## src/rtl/mc_control.sv

```systemverilog
// Multicycle MIPS-style control unit: state sequencing, per-state control
// decode, and a memory wait-state watchdog that traps into a sticky ERROR state.
module mc_control #(
   parameter int MEM_TIMEOUT = 16,
   parameter int CNT_W       = 5
) (
   input  logic       clk,
   input  logic       rst_n,
   input  logic [5:0] opcode,
   input  logic [5:0] funct,
   input  logic       zero,
   input  logic       mem_ready,
   output logic       pc_write,
   output logic       pc_write_cond,
   output logic       ir_write,
   output logic       iord,
   output logic       mem_req,
   output logic       mem_we,
   output logic       reg_write,
   output logic       alu_src_a,
   output logic       ext_op,
   output logic       lui_en,
   output logic       branch_ne,
   output logic [1:0] pc_src,
   output logic [1:0] reg_dst,
   output logic [1:0] mem_to_reg,
   output logic [1:0] alu_src_b,
   output logic [2:0] alu_op,
   output logic       halted,
   output logic [1:0] err_code,
   output logic [3:0] state_o
);

   localparam logic [3:0] S_FETCH    = 4'd0;
   localparam logic [3:0] S_DECODE   = 4'd1;
   localparam logic [3:0] S_MEM_ADDR = 4'd2;
   localparam logic [3:0] S_MEM_RD   = 4'd3;
   localparam logic [3:0] S_MEM_WB   = 4'd4;
   localparam logic [3:0] S_MEM_WR   = 4'd5;
   localparam logic [3:0] S_EXEC_R   = 4'd6;
   localparam logic [3:0] S_ALU_WB   = 4'd7;
   localparam logic [3:0] S_EXEC_I   = 4'd8;
   localparam logic [3:0] S_BRANCH   = 4'd9;
   localparam logic [3:0] S_JUMP     = 4'd10;
   localparam logic [3:0] S_JR       = 4'd11;
   localparam logic [3:0] S_ERROR    = 4'd15;

   localparam logic [CNT_W-1:0] CNT_LIMIT = CNT_W'(MEM_TIMEOUT);
   localparam logic [CNT_W-1:0] CNT_MAX   = '1;

   logic [3:0]       state_q, state_d;
   logic [CNT_W-1:0] cnt_q, cnt_d;
   logic [1:0]       err_q, err_d;
   logic             timeout;
   logic             wait_state;
   logic             ready_m;
   logic             unused_zero;

   // The branch decision (zero XOR branch_ne) is made in the datapath.
   assign unused_zero = zero;

   assign timeout    = (MEM_TIMEOUT != 0) && (cnt_q == CNT_LIMIT) && !mem_ready;
   assign wait_state = (state_q == S_FETCH) || (state_q == S_MEM_RD) || (state_q == S_MEM_WR);

   always_comb begin
      state_d = state_q;
      err_d   = err_q;
      case (state_q)
         S_FETCH: begin
            if (mem_ready)    state_d = S_DECODE;
            else if (timeout) begin state_d = S_ERROR; err_d = 2'b10; end
         end
         S_DECODE: begin
            case (opcode)
               6'h00:                      state_d = (funct == 6'h08) ? S_JR : S_EXEC_R;
               6'h23, 6'h2B:               state_d = S_MEM_ADDR;
               6'h08, 6'h0A, 6'h0B, 6'h0C,
               6'h0D, 6'h0E, 6'h0F:        state_d = S_EXEC_I;
               6'h04, 6'h05:               state_d = S_BRANCH;
               6'h02, 6'h03:               state_d = S_JUMP;
               default: begin state_d = S_ERROR; err_d = 2'b01; end
            endcase
         end
         S_MEM_ADDR: state_d = (opcode == 6'h23) ? S_MEM_RD : S_MEM_WR;
         S_MEM_RD: begin
            if (mem_ready)    state_d = S_MEM_WB;
            else if (timeout) begin state_d = S_ERROR; err_d = 2'b10; end
         end
         S_MEM_WR: begin
            if (mem_ready)    state_d = S_FETCH;
            else if (timeout) begin state_d = S_ERROR; err_d = 2'b10; end
         end
         S_EXEC_R, S_EXEC_I:                      state_d = S_ALU_WB;
         S_MEM_WB, S_ALU_WB, S_BRANCH, S_JUMP, S_JR: state_d = S_FETCH;
         S_ERROR:                                 state_d = S_ERROR;
         default:                                 state_d = S_FETCH;
      endcase
   end

   always_comb begin
      cnt_d = cnt_q;
      if (state_d != state_q)
         cnt_d = '0;
      else if (wait_state && !mem_ready && (cnt_q != CNT_MAX))
         cnt_d = cnt_q + 1'b1;
   end

   always_ff @(posedge clk or negedge rst_n) begin
      if (!rst_n) begin
         state_q <= S_FETCH;
         cnt_q   <= '0;
         err_q   <= 2'b00;
      end else begin
         state_q <= state_d;
         cnt_q   <= cnt_d;
         err_q   <= err_d;
      end
   end

   // While in reset the FETCH decode is shown but must not strobe IR/PC.
   assign ready_m = mem_ready & rst_n;

   always_comb begin
      pc_write      = 1'b0;
      pc_write_cond = 1'b0;
      ir_write      = 1'b0;
      iord          = 1'b0;
      mem_req       = 1'b0;
      mem_we        = 1'b0;
      reg_write     = 1'b0;
      alu_src_a     = 1'b0;
      ext_op        = 1'b1;
      lui_en        = 1'b0;
      branch_ne     = 1'b0;
      pc_src        = 2'b00;
      reg_dst       = 2'b00;
      mem_to_reg    = 2'b00;
      alu_src_b     = 2'b00;
      alu_op        = 3'b000;
      halted        = 1'b0;
      case (state_q)
         S_FETCH: begin
            mem_req   = 1'b1;
            alu_src_b = 2'b01;
            ir_write  = ready_m;
            pc_write  = ready_m;
         end
         S_DECODE:   alu_src_b = 2'b11;
         S_MEM_ADDR: begin alu_src_a = 1'b1; alu_src_b = 2'b10; end
         S_MEM_RD:   begin mem_req = 1'b1; iord = 1'b1; end
         S_MEM_WB:   begin reg_write = 1'b1; mem_to_reg = 2'b01; end
         S_MEM_WR:   begin mem_req = 1'b1; iord = 1'b1; mem_we = ready_m; end
         S_EXEC_R:   begin alu_src_a = 1'b1; alu_op = 3'b010; end
         S_ALU_WB: begin
            reg_write = 1'b1;
            reg_dst   = (opcode == 6'h00) ? 2'b01 : 2'b00;
         end
         S_EXEC_I: begin
            alu_src_a = 1'b1;
            alu_src_b = 2'b10;
            case (opcode)
               6'h0A:               alu_op = 3'b100;
               6'h0B:               alu_op = 3'b101;
               6'h0C, 6'h0D, 6'h0E: begin alu_op = 3'b011; ext_op = 1'b0; end
               6'h0F:               begin lui_en = 1'b1; ext_op = 1'b0; end
               default:             alu_op = 3'b000;
            endcase
         end
         S_BRANCH: begin
            alu_src_a     = 1'b1;
            alu_op        = 3'b001;
            pc_write_cond = 1'b1;
            pc_src        = 2'b01;
            branch_ne     = (opcode == 6'h05);
         end
         S_JUMP: begin
            pc_write = 1'b1;
            pc_src   = 2'b10;
            if (opcode == 6'h03) begin
               reg_write  = 1'b1;
               reg_dst    = 2'b10;
               mem_to_reg = 2'b10;
            end
         end
         S_JR:    begin pc_write = 1'b1; pc_src = 2'b11; end
         S_ERROR: halted = 1'b1;
         default: ;
      endcase
   end

   assign err_code = err_q;
   assign state_o  = state_q;

endmodule

```

## config.mk

```make
export PLATFORM = asap7
export DESIGN_NAME = mc_control
export DESIGN_NICKNAME = d
export VERILOG_FILES = /design/src/rtl/mc_control.sv
export SDC_FILE = /design/constraint.sdc
export NUM_CORES = 1
export LEC_CHECK = 0
export BUFFER_PORTS_ARGS = -buffer_cell BUFx4_ASAP7_75t_R
export CORE_ASPECT_RATIO = 1.1
export CORE_MARGIN = 1.5
export CORE_UTILIZATION = 50
export CORNER = BC
export CTS_CLUSTER_SIZE = 28
export DETAILED_ROUTE_END_ITERATION = 7
export PLACE_DENSITY_LB_ADDON = 0.3
export SYNTH_ARGS = -nofsm -noshare
export SYNTH_HDL_FRONTEND = slang
export SYNTH_SLANG_ARGS = --single-unit
```

## constraint.sdc

```tcl
# times in ps, capacitances in fF
create_clock -name clk -period 610 [get_ports clk]
set_input_delay 152.5 -clock clk [delete_from_list [all_inputs] [get_ports clk]]
set_output_delay 152.5 -clock clk [all_outputs]
set_load 10 [all_outputs]
```

# After elaboration in Yosys (flattened, before gate mapping)
# Index checks and enable logic that the tools add are counted.
# classes
n_bitwise	1
reduce_logical	25
add_sub_neg	1
n_eq_ne	32
muxes	37
# ops
operator	n
6-bit by 4-bit == test with 1-bit output (second input constant)	8
4-bit case mux with 7 select lines	1
4-bit == test (second input constant)	5
4-bit two-way mux	5
4-bit case mux with 5 select lines	1
3-bit case mux with 3 select lines	2
4-bit by 3-bit == test with 1-bit output (second input constant)	4
2-bit OR reduction	8
1-bit two-way mux	14
14-bit OR reduction	1
6-bit by 2-bit == test with 1-bit output (second input constant)	2
6-bit by 3-bit == test with 1-bit output (second input constant)	2
6-bit == test (second input constant)	2
2-bit case mux with 2 select lines	3
2-bit case mux with 3 select lines	2
5-bit two-way mux	2
4-bit by 2-bit == test with 1-bit output (second input constant)	2
2-bit two-way mux	4
4-bit OR reduction	2
7-bit OR reduction	1
6-bit zero test	1
3-bit OR reduction	2
5-bit by 1-bit adder with 5-bit output (second input constant)	1
5-bit == test (second input constant)	1
14 further kinds	20
# totals
out_inout_bits	29
register_bits	11
input_bits	16
word_cells	99

# Logic depth before layout (Yosys ltp)
# Gate-level depths: netlist of the first run.
# logic_depth
word_depth	7
depth_mapped	8

# Least setup slack after synthesis of the first run
# OpenSTA, ideal clock, no wires.
# synth_path
kind	input port to output port
start	in opcode[3]
end	out reg_write
stages	4
slack_ps	162.9
required_time_ps	457.5
arrival_time_ps	294.6
cell_sequence	OR4x1 INVx1 AND5x1 OR2x2
# synth_between
elab_chain_len	3
# synth_lines
element	line_no	text
from (decl)	9	input logic [5:0] opcode,
6-bit by 2-bit == test with 1-bit output	179	if (opcode == 6'h03) begin
1-bit two-way mux	179	
1-bit case mux with 2 select lines	141	case (state_q)
to (decl)	19	output logic reg_write,
# Every way passes these cells.

# Worst setup path in the final report of the first run
# Ends and elaborated chain as after synthesis.

==> flow_summary.toml, run 1 <==
[critical_path]
worstPathArrival_ps = 298
worst-r2r-setup-slack_ps = 327
worstPathCellList = "BUFx4 -> OR4x1 -> INVx1 -> AND5x1 -> OR2x2 -> BUFx4"
path_class = "in -> out"
worstReg2RegEnd = "cnt_q[0]"
path_max_fanout = 7
startpoint = "opcode[3]"
timing.rr.start = "state_o[2]"
required_ps = 458
r2r_cells = 7
slowest_delay_ps = 35
path_common_cell = "BUFx4"
start_kind = "input pin"
cp-end-kind = "output port"
crit_slowest_cell = "OR4x1"

[yosys]
synth_area_per_cell_um2 = 0.117
syn_inst = 160
seq_area_frac_synth_pct = 22.3
ys.flop_type = "DFFASRHQNx1"
syn_area_um2 = 18.7
async_flop_share_pct = 100
synth_warnings = 1
synth_seq_cells = 11
ys_types = 35

[routing]
dr.pass1.iters = 2
wl_m2_um = 167
drc_errors = 0
via_per_inst = 6.74
wl_m3_um = 220
wl_per_cell_um = 1.81
routed-via-count = 1704
ant_nets = 0
wirelength_um = 459
drtIter0Drc = 41
wl_m4_um = 52

[global_route]
grt_max_degree = 19
grt_use_total_pct = 6.81
grt-ovfl-total = 0
grt_first_pass_wirelength_um = 743
grt_pass1_vias = 1529

[power]
clkPwrFrac_pct = 8.6
ir_worst_vdd_uv = 8470
internal-power_mw = 0.144
swShare_pct = 54.9
leakage_nw = 15.3
power_switching_mw = 0.176
finalPower_mw = 0.320
p_per_area_mw_per_mm2 = 13300
power_frac_seq_pct = 16.4
combPwrFrac_pct = 75.1

[die]
ioPinCount = 45
row_count = 23
die_area_um2 = 83.0
fp.dieH_um = 9.41
die_x_um = 8.83
core_area_um2 = 35.9
start_util_pct = 52.0

[timing]
finalCriticalPeriod_ps = 451
drv_slew = 0
setup_viol = 0
hold_viol = 0
worst_pin_slew_ps = 115
finClkSkew_ps = 1.78
fmax_mhz = 2220
slew_headroom_pct = 64.1
rsz0062_at_grt = "no"
post-route-period-util_pct = 73.9
tns_ps = 0

[placed_design]
routabilityCongestion = 0.528
placedInstanceArea_um2 = 23.7
dpl.cell_count = 249
io_buffer_count = 43
detailed_place_hpwl_um = 376

[layout]
layout-drive-gt1-share_pct = 44.0
fin_cells = 253
multiInputGateArea_um2 = 12.5
regArea_um2 = 4.17
fin_nets = 224
area_growth_syn_to_layout_pct = 29.4
diodes = 0
final_common_cell = "BUFx4"
final_cell_area_um2 = 24.1
final_cell_mix = "BUFx4, INVx1, AND3x1"
num-fill-cells = 214

[min_path]
hold_start = "err_code[0]"
hold_end = "err_code[0]"
hold_path.class = "reg -> reg"
min_path_cells = 1

[clock_tree]
post-cts-setup-buffers = 0
clkLatencyLatePin_ps = 30
cts_sinks = 11
cts_root_buffer = "BUFx2"
numCtsBuffers = 3
hold_buffers = 0
clk_pin_slew_ps = 16
cts_buffer_depth = 2
htree_num_levels = 1
cts_resized = 0
cts_tree = "done"

[flow_run]
max-cap-violations = 0

[status]
status = "completed"
-- sequential cells by signal (all words and copies together) (netlist names) --
register  count
cnt_q         5
state_o       4
err_code      2
-- routing by layer --
metal	up-vias	track usage [%]	share of wire, %
M1	650	-	-
M3	139	13.5	48
M5	0	1.62	3.9
M2	893	15.3	36
M4	22	2.53	11
M6	0	0	0
M7	-	0	0
-- power by group through the flow --
stage	clock (mW)	combinational (mW)	sequential [mW]
global placement	0	0.238	0.0523
detailed placement	0	0.241	0.0529
finish	0.0275	0.241	0.0524
floorplan	0	0.219	0.0336
global route	0.0284	0.248	0.0534
CTS	0.0276	0.241	0.0523
-- area by class of cell --
| type | count | area share, % |
|---|---|---|
| clock buffer | 4 | 1.87 |
| inverter | 18 | 3.50 |
| multi-input combinational | 120 | 51.6 |
| sequential | 11 | 17.3 |
| tap | 46 | 5.56 |
| tie | 11 | 1.99 |
| timing repair buffer | 43 | 18.2 |
-- how the worst max path moves through the flow --
stage	to	slack (ps)	cells after the start
CTS	reg_write	160	6
global route	reg_write	156	6
detailed placement	reg_write	160	6
finish	reg_write	159	6
global placement	reg_write	162	6
floorplan	reg_write	163	4
-- worst max-delay path, delay by kind of cell --
family / cells / cell delay, ps
buf+inv: 3 / 56
simple gates: 3 / 87
-- metrics by stage --
stage | hold WS (ps) | utilization [%] | setup WS [ps]
3_5_place_dp | 40.5 | 66.0 | 160
3_3_place_gp | 39.6 | 66.0 | 162
4_1_cts | 40.5 | 67.3 | 160
2_1_floorplan | 38.3 | - | 163
6_report | 40.7 | 67.3 | 159
5_1_grt | 42.7 | 67.3 | 156
-- cells by family (layout without fill, tap and decap cells) --
kind of cell	after synthesis	count (layout)	share of synthesized area [%]
AO/OA/AOI/OAI	29	29	17.7
buffers and inverters	28	65	10.6
flip-flops	11	11	22.3
AND/OR/NAND/NOR	87	87	45.6
other	1	11	0.234
XOR/XNOR	4	4	3.52
-- Yosys cell counts, types with 3 or more instances --
cell	instances	area share (%)
AND2x2	11	5.2
AND3x1	14	6.6
AND3x2	6	3.3
AND4x1	8	4.4
AND5x1	3	1.9
AO21x1	7	3.3
AOI21x1	3	1.9
BUFx2	4	1.6
BUFx6f	5	3.9
DFFASRHQNx1	11	22
INVx1	14	3.3
INVx2	4	1.3
NAND2x1	10	4.7
NOR2x1	5	2.3
NOR3x1	3	2.6
OA211x2	3	1.9
OA21x2	5	2.7
OAI21x1	3	1.9
OR2x2	8	3.8
OR3x1	10	4.7
OR4x1	5	2.7
(Power assumes the default switching activity.)
==> run 2: changes to the inputs <==
- CORE_UTILIZATION: 50 -> 47
- clock period: 610 -> 405 ps (I/O delays scaled with it)
==> flow_summary.toml, run 2 (synthesized netlist as in run 1, its figures left out) <==
[status]
status = "completed"

[critical_path]
endpoint = "reg_write"
r2r_cells = 8
worstReg2RegEnd = "cnt_q[4]"
worstPathArrival_ps = 245
path_class = "in -> out"
timing.rr.start = "state_o[1]"
required_ps = 304
start_kind = "input pin"
cp-end-kind = "output port"
startpoint = "opcode[3]"
path_max_fanout = 7
worst-r2r-setup-slack_ps = 129

[global_route]
grt_use_total_pct = 6.43
grt_max_degree = 16
grt_pass1_vias = 1602
grt-ovfl-total = 0
grt_first_pass_wirelength_um = 725

[routing]
ant_nets = 0
wl_m2_um = 142
wl_m4_um = 49
routed-via-count = 1681
wirelength_um = 434
via_per_inst = 6.49
wl_per_cell_um = 1.68
drtIter0Drc = 20
dr.pass1.iters = 2
wl_m3_um = 223
drc_errors = 0

[placed_design]
routabilityCongestion = 0.486
detailed_place_hpwl_um = 371
dpl.cell_count = 255
dp_slack_ps = 58.6
io_buffer_count = 43

[layout]
area_growth_syn_to_layout_pct = 30.7
final_cell_mix = "BUFx4, INVx1, AND3x1"
fin_cells = 259
diodes = 0
largest_register_ffs = 5
fin_nets = 228
layout-drive-gt1-share_pct = 45.0
final_common_cell = "BUFx4"
regMostFlops = "cnt_q"

[clock_tree]
clk_pin_slew_ps = 15
cts_buffer_depth = 2
numCtsBuffers = 3
htree_num_levels = 1
clkLatencyLatePin_ps = 29
hold_buffers = 0
cts_tree = "done"
cts_resized = 0
cts_sinks = 11
post-cts-setup-buffers = 0
cts_root_buffer = "BUFx2"

[min_path]
hold_path.class = "reg -> reg"

[power]
leakage_nw = 15.5
ir_worst_vdd_uv = 4560
p_per_area_mw_per_mm2 = 19500
finalPower_mw = 0.475

[die]
ioPinCount = 45
row_count = 24
fp.dieH_um = 9.61
die_area_um2 = 86.6
die_x_um = 9.01
core_area_um2 = 38.8
start_util_pct = 48.0

[timing]
worst_pin_slew_ps = 66.7
post-route-period-util_pct = 85.6
finClkSkew_ps = 1.77
drv_slew = 0
hold_viol = 0
rsz0062_at_grt = "no"
finalWorstSetupSlack_ps = 58.3
fmax_mhz = 2880
setup_viol = 0
finalCriticalPeriod_ps = 347
tns_ps = 0
whs_ps = 40.3
slew_headroom_pct = 79.2

[flow_run]
max-cap-violations = 0
-- run 2: cell types whose count changed in the layout (fill, tap and decap cells not counted), sizes merged --
| cell | delta |
|---|---|
| BUF | +4 |
-- run 2: worst min-delay path by stage --
stage	to	cells past startpoint	slack (ps)	startpoint
global route	err_code[0]	1	42	err_code[0]
CTS	err_code[0]	1	41	err_code[0]
finish	err_code[0]	1	40	err_code[0]
floorplan	err_code[0]	1	38	err_code[0]
global placement	err_code[0]	1	40	err_code[0]
detailed placement	err_code[0]	1	41	err_code[0]
-- run 2: power by group --
| group | switching, mW | internal (mW) |
|---|---|---|
| logic | 0.241 | 0.154 |
| registers | 0.0111 | 0.0418 |
| clock network | 0.0135 | 0.0131 |
| total | 0.266 | 0.209 |
-- run 2: through the flow --
step / utilization, % / instance area, um2
5_1_grt: 62.8 / 24.4
3_5_place_dp: 62.0 / 24.1
6_report: 62.8 / 24.4
2_1_floorplan: - / 19.1
4_1_cts: 62.8 / 24.4
3_3_place_gp: 62.0 / 24.1
-- run 2: critical path: stages --
cell and delay [ps]:
BUFx4 19, OR4x1 35, INVx1 12, AND5x1 34
OR2x2 18, BUFx4 24
-- run 2: layout make-up --
cell class | instances | area, um2
clock buffer | 4 | 0.292
fill | 220 | 14.4
sequential | 11 | 4.17
tie | 11 | 0.481
inverter | 18 | 0.846
multi-input combinational | 120 | 12.5
tap | 48 | 1.40
timing repair buffer | 47 | 4.74
-- run 2: per-layer routing --
| layer | global-route usage [%] | part of all wire [%] | vias up |
|---|---|---|---|
| M5 | 1.91 | 4.4 | 0 |
| M2 | 13.3 | 33 | 884 |
| M7 | 0 | 0 | - |
| M6 | 0 | 0 | 0 |
| M1 | - | - | 658 |
| M3 | 13.2 | 51 | 112 |
| M4 | 2.72 | 11 | 27 |
==> run 3: changes to the inputs <==
- ABC_AREA: default -> 1
- CORE_UTILIZATION: 47 -> 50
- SKIP_CTS_REPAIR_TIMING: default -> 1
==> flow_summary.toml, run 3 <==
[status]
status = "completed"

[clock_tree]
clkLatencyLatePin_ps = 29
clk_pin_slew_ps = 15
cts_tree = "done"
cts_root_buffer = "BUFx2"
cts_buffer_depth = 2
htree_num_levels = 1
numCtsBuffers = 3
cts_sinks = 11

[timing]
drv_slew = 0
finClkSkew_ps = 1.81
post-route-period-util_pct = 85.9
hold_viol = 0
fmax_mhz = 2870
tns_ps = 0
rsz0062_at_grt = "no"
setup_viol = 0
finalCriticalPeriod_ps = 348
finalWorstSetupSlack_ps = 57.2
worst_pin_slew_ps = 87.8
slew_headroom_pct = 72.6

[routing]
drtIter0Drc = 3
routed-via-count = 1789
wl_per_cell_um = 1.47
ant_nets = 0
wirelength_um = 459
drc_errors = 0
dr.pass1.iters = 2
via_per_inst = 5.73

[yosys]
seq_area_frac_synth_pct = 17.3
ys_types = 28
async_flop_share_pct = 100
synth_seq_cells = 11
syn_area_um2 = 24.0
synth_area_per_cell_um2 = 0.114
synth_most_common_cell = "NOR2x1"
syn_inst = 211
synth_warnings = 1
synth_top_area_share_pct = 17.3
yosysTopAreaCell = "DFFASRHQNx1"
yosys-top-cells-count = "NOR2x1, NAND2x1, INVx1"
synthTopCellsByArea = "DFFASRHQNx1, NOR2x1, NAND2x1, NOR3x1, OAI21x1"
ys.flop_type = "DFFASRHQNx1"

[critical_path]
required_ps = 304
cp-end-kind = "output port"
startpoint = "opcode[4]"
path_class = "in -> out"
path_max_fanout = 7
r2r_cells = 10
endpoint = "alu_op[0]"
start_kind = "input pin"
worstReg2RegEnd = "cnt_q[0]"
timing.rr.start = "state_o[2]"
worst-r2r-setup-slack_ps = 142
worstPathArrival_ps = 247

[power]
leakage_nw = 17.8
ir_worst_vdd_uv = 4170
p_per_area_mw_per_mm2 = 19900

[layout]
fin_cells = 312
final_common_cell = "BUFx4"
regMostFlops = "cnt_q"
final_cell_mix = "BUFx4, NOR2x1, NAND2x1"
area_growth_syn_to_layout_pct = 23.2
largest_register_ffs = 5
layout-drive-gt1-share_pct = 32.7
fin_nets = 277
final_cell_area_um2 = 29.6
final_util_pct = 64.0
diodes = 0

[placed_design]
routabilityCongestion = 0.500
detailed_place_hpwl_um = 416
dp_slack_ps = 58.0
io_buffer_count = 43
dpl.cell_count = 308
placedInstanceArea_um2 = 29.3

[flow_run]
max-cap-violations = 0

[global_route]
grt_use_total_pct = 6.02
grtUsagem4_pct = 1.86
grt_max_degree = 14
grt_first_pass_wirelength_um = 777
grt-ovfl-total = 0
grtUsagem3_pct = 13.2
grt_use_m2_pct = 12.0
grt_pass1_vias = 1745
grt_busiest_layer = "M3"

[die]
fp.dieH_um = 10.3
die_x_um = 9.61
ioPinCount = 45
die_area_um2 = 98.7
row_count = 26
core_area_um2 = 46.2
start_util_pct = 52.0

[min_path]
hold_path.class = "reg -> reg"
[run 3: critical path: stages]
cell and delay (ps):
BUFx4 17, NOR2x1 26, NAND2x1 22, NOR2x1 14
AO32x1 24, AO21x1 16, BUFx4 25
[run 3: logic make-up after synthesis]
| kind of cell | after synthesis | share of synthesized area (%) |
|---|---|---|
| buffers and inverters | 42 | 11.8 |
| XOR/XNOR | 3 | 2.00 |
| flip-flops | 11 | 17.3 |
| other | 1 | 0.182 |
| AND/OR/NAND/NOR | 125 | 55.1 |
| AO/OA/AOI/OAI | 29 | 13.5 |
[run 3: layout make-up]
class                           count  area, um2
Clock buffer                        4      0.292
Tie cell                           11      0.481
Timing Repair Buffer               43       4.39
Sequential cell                    11       4.17
Tap cell                           52       1.52
Fill cell                         291       16.6
Multi-Input combinational cell    157       17.0
Inverter                           34       1.78
[run 3: per-stage QoR]
stage          hold slack (ps)  total power, mW
2_1_floorplan             38.0            0.497
3_3_place_gp              39.5            0.563
3_5_place_dp              40.0            0.565
4_1_cts                   40.1            0.593
5_1_grt                   41.4            0.609
6_report                  39.9            0.588
[run 3: how the worst min path moves through the flow]
stage | depth (start not counted) | end | startpoint
6_report | 1 | err_code[0] | err_code[0]
2_1_floorplan | 1 | err_code[0] | err_code[0]
4_1_cts | 1 | err_code[0] | err_code[0]
5_1_grt | 1 | err_code[0] | err_code[0]
3_5_place_dp | 1 | err_code[0] | err_code[0]
3_3_place_gp | 1 | err_code[0] | err_code[0]
[run 3: power by group]
group / total [mW] / switching [mW] / internal, mW
Sequential: 0.0732 / 0.0305 / 0.0427
Combinational: 0.488 / 0.332 / 0.156
Clock: 0.0266 / 0.0135 / 0.0131
[run 3: routing by layer]
metal  wire (um)  share of wire [%]
M2           166                 36
M3           246                 54
M4            28                6.1
M5            17                3.7
M6             0                  0
M7             0                  0
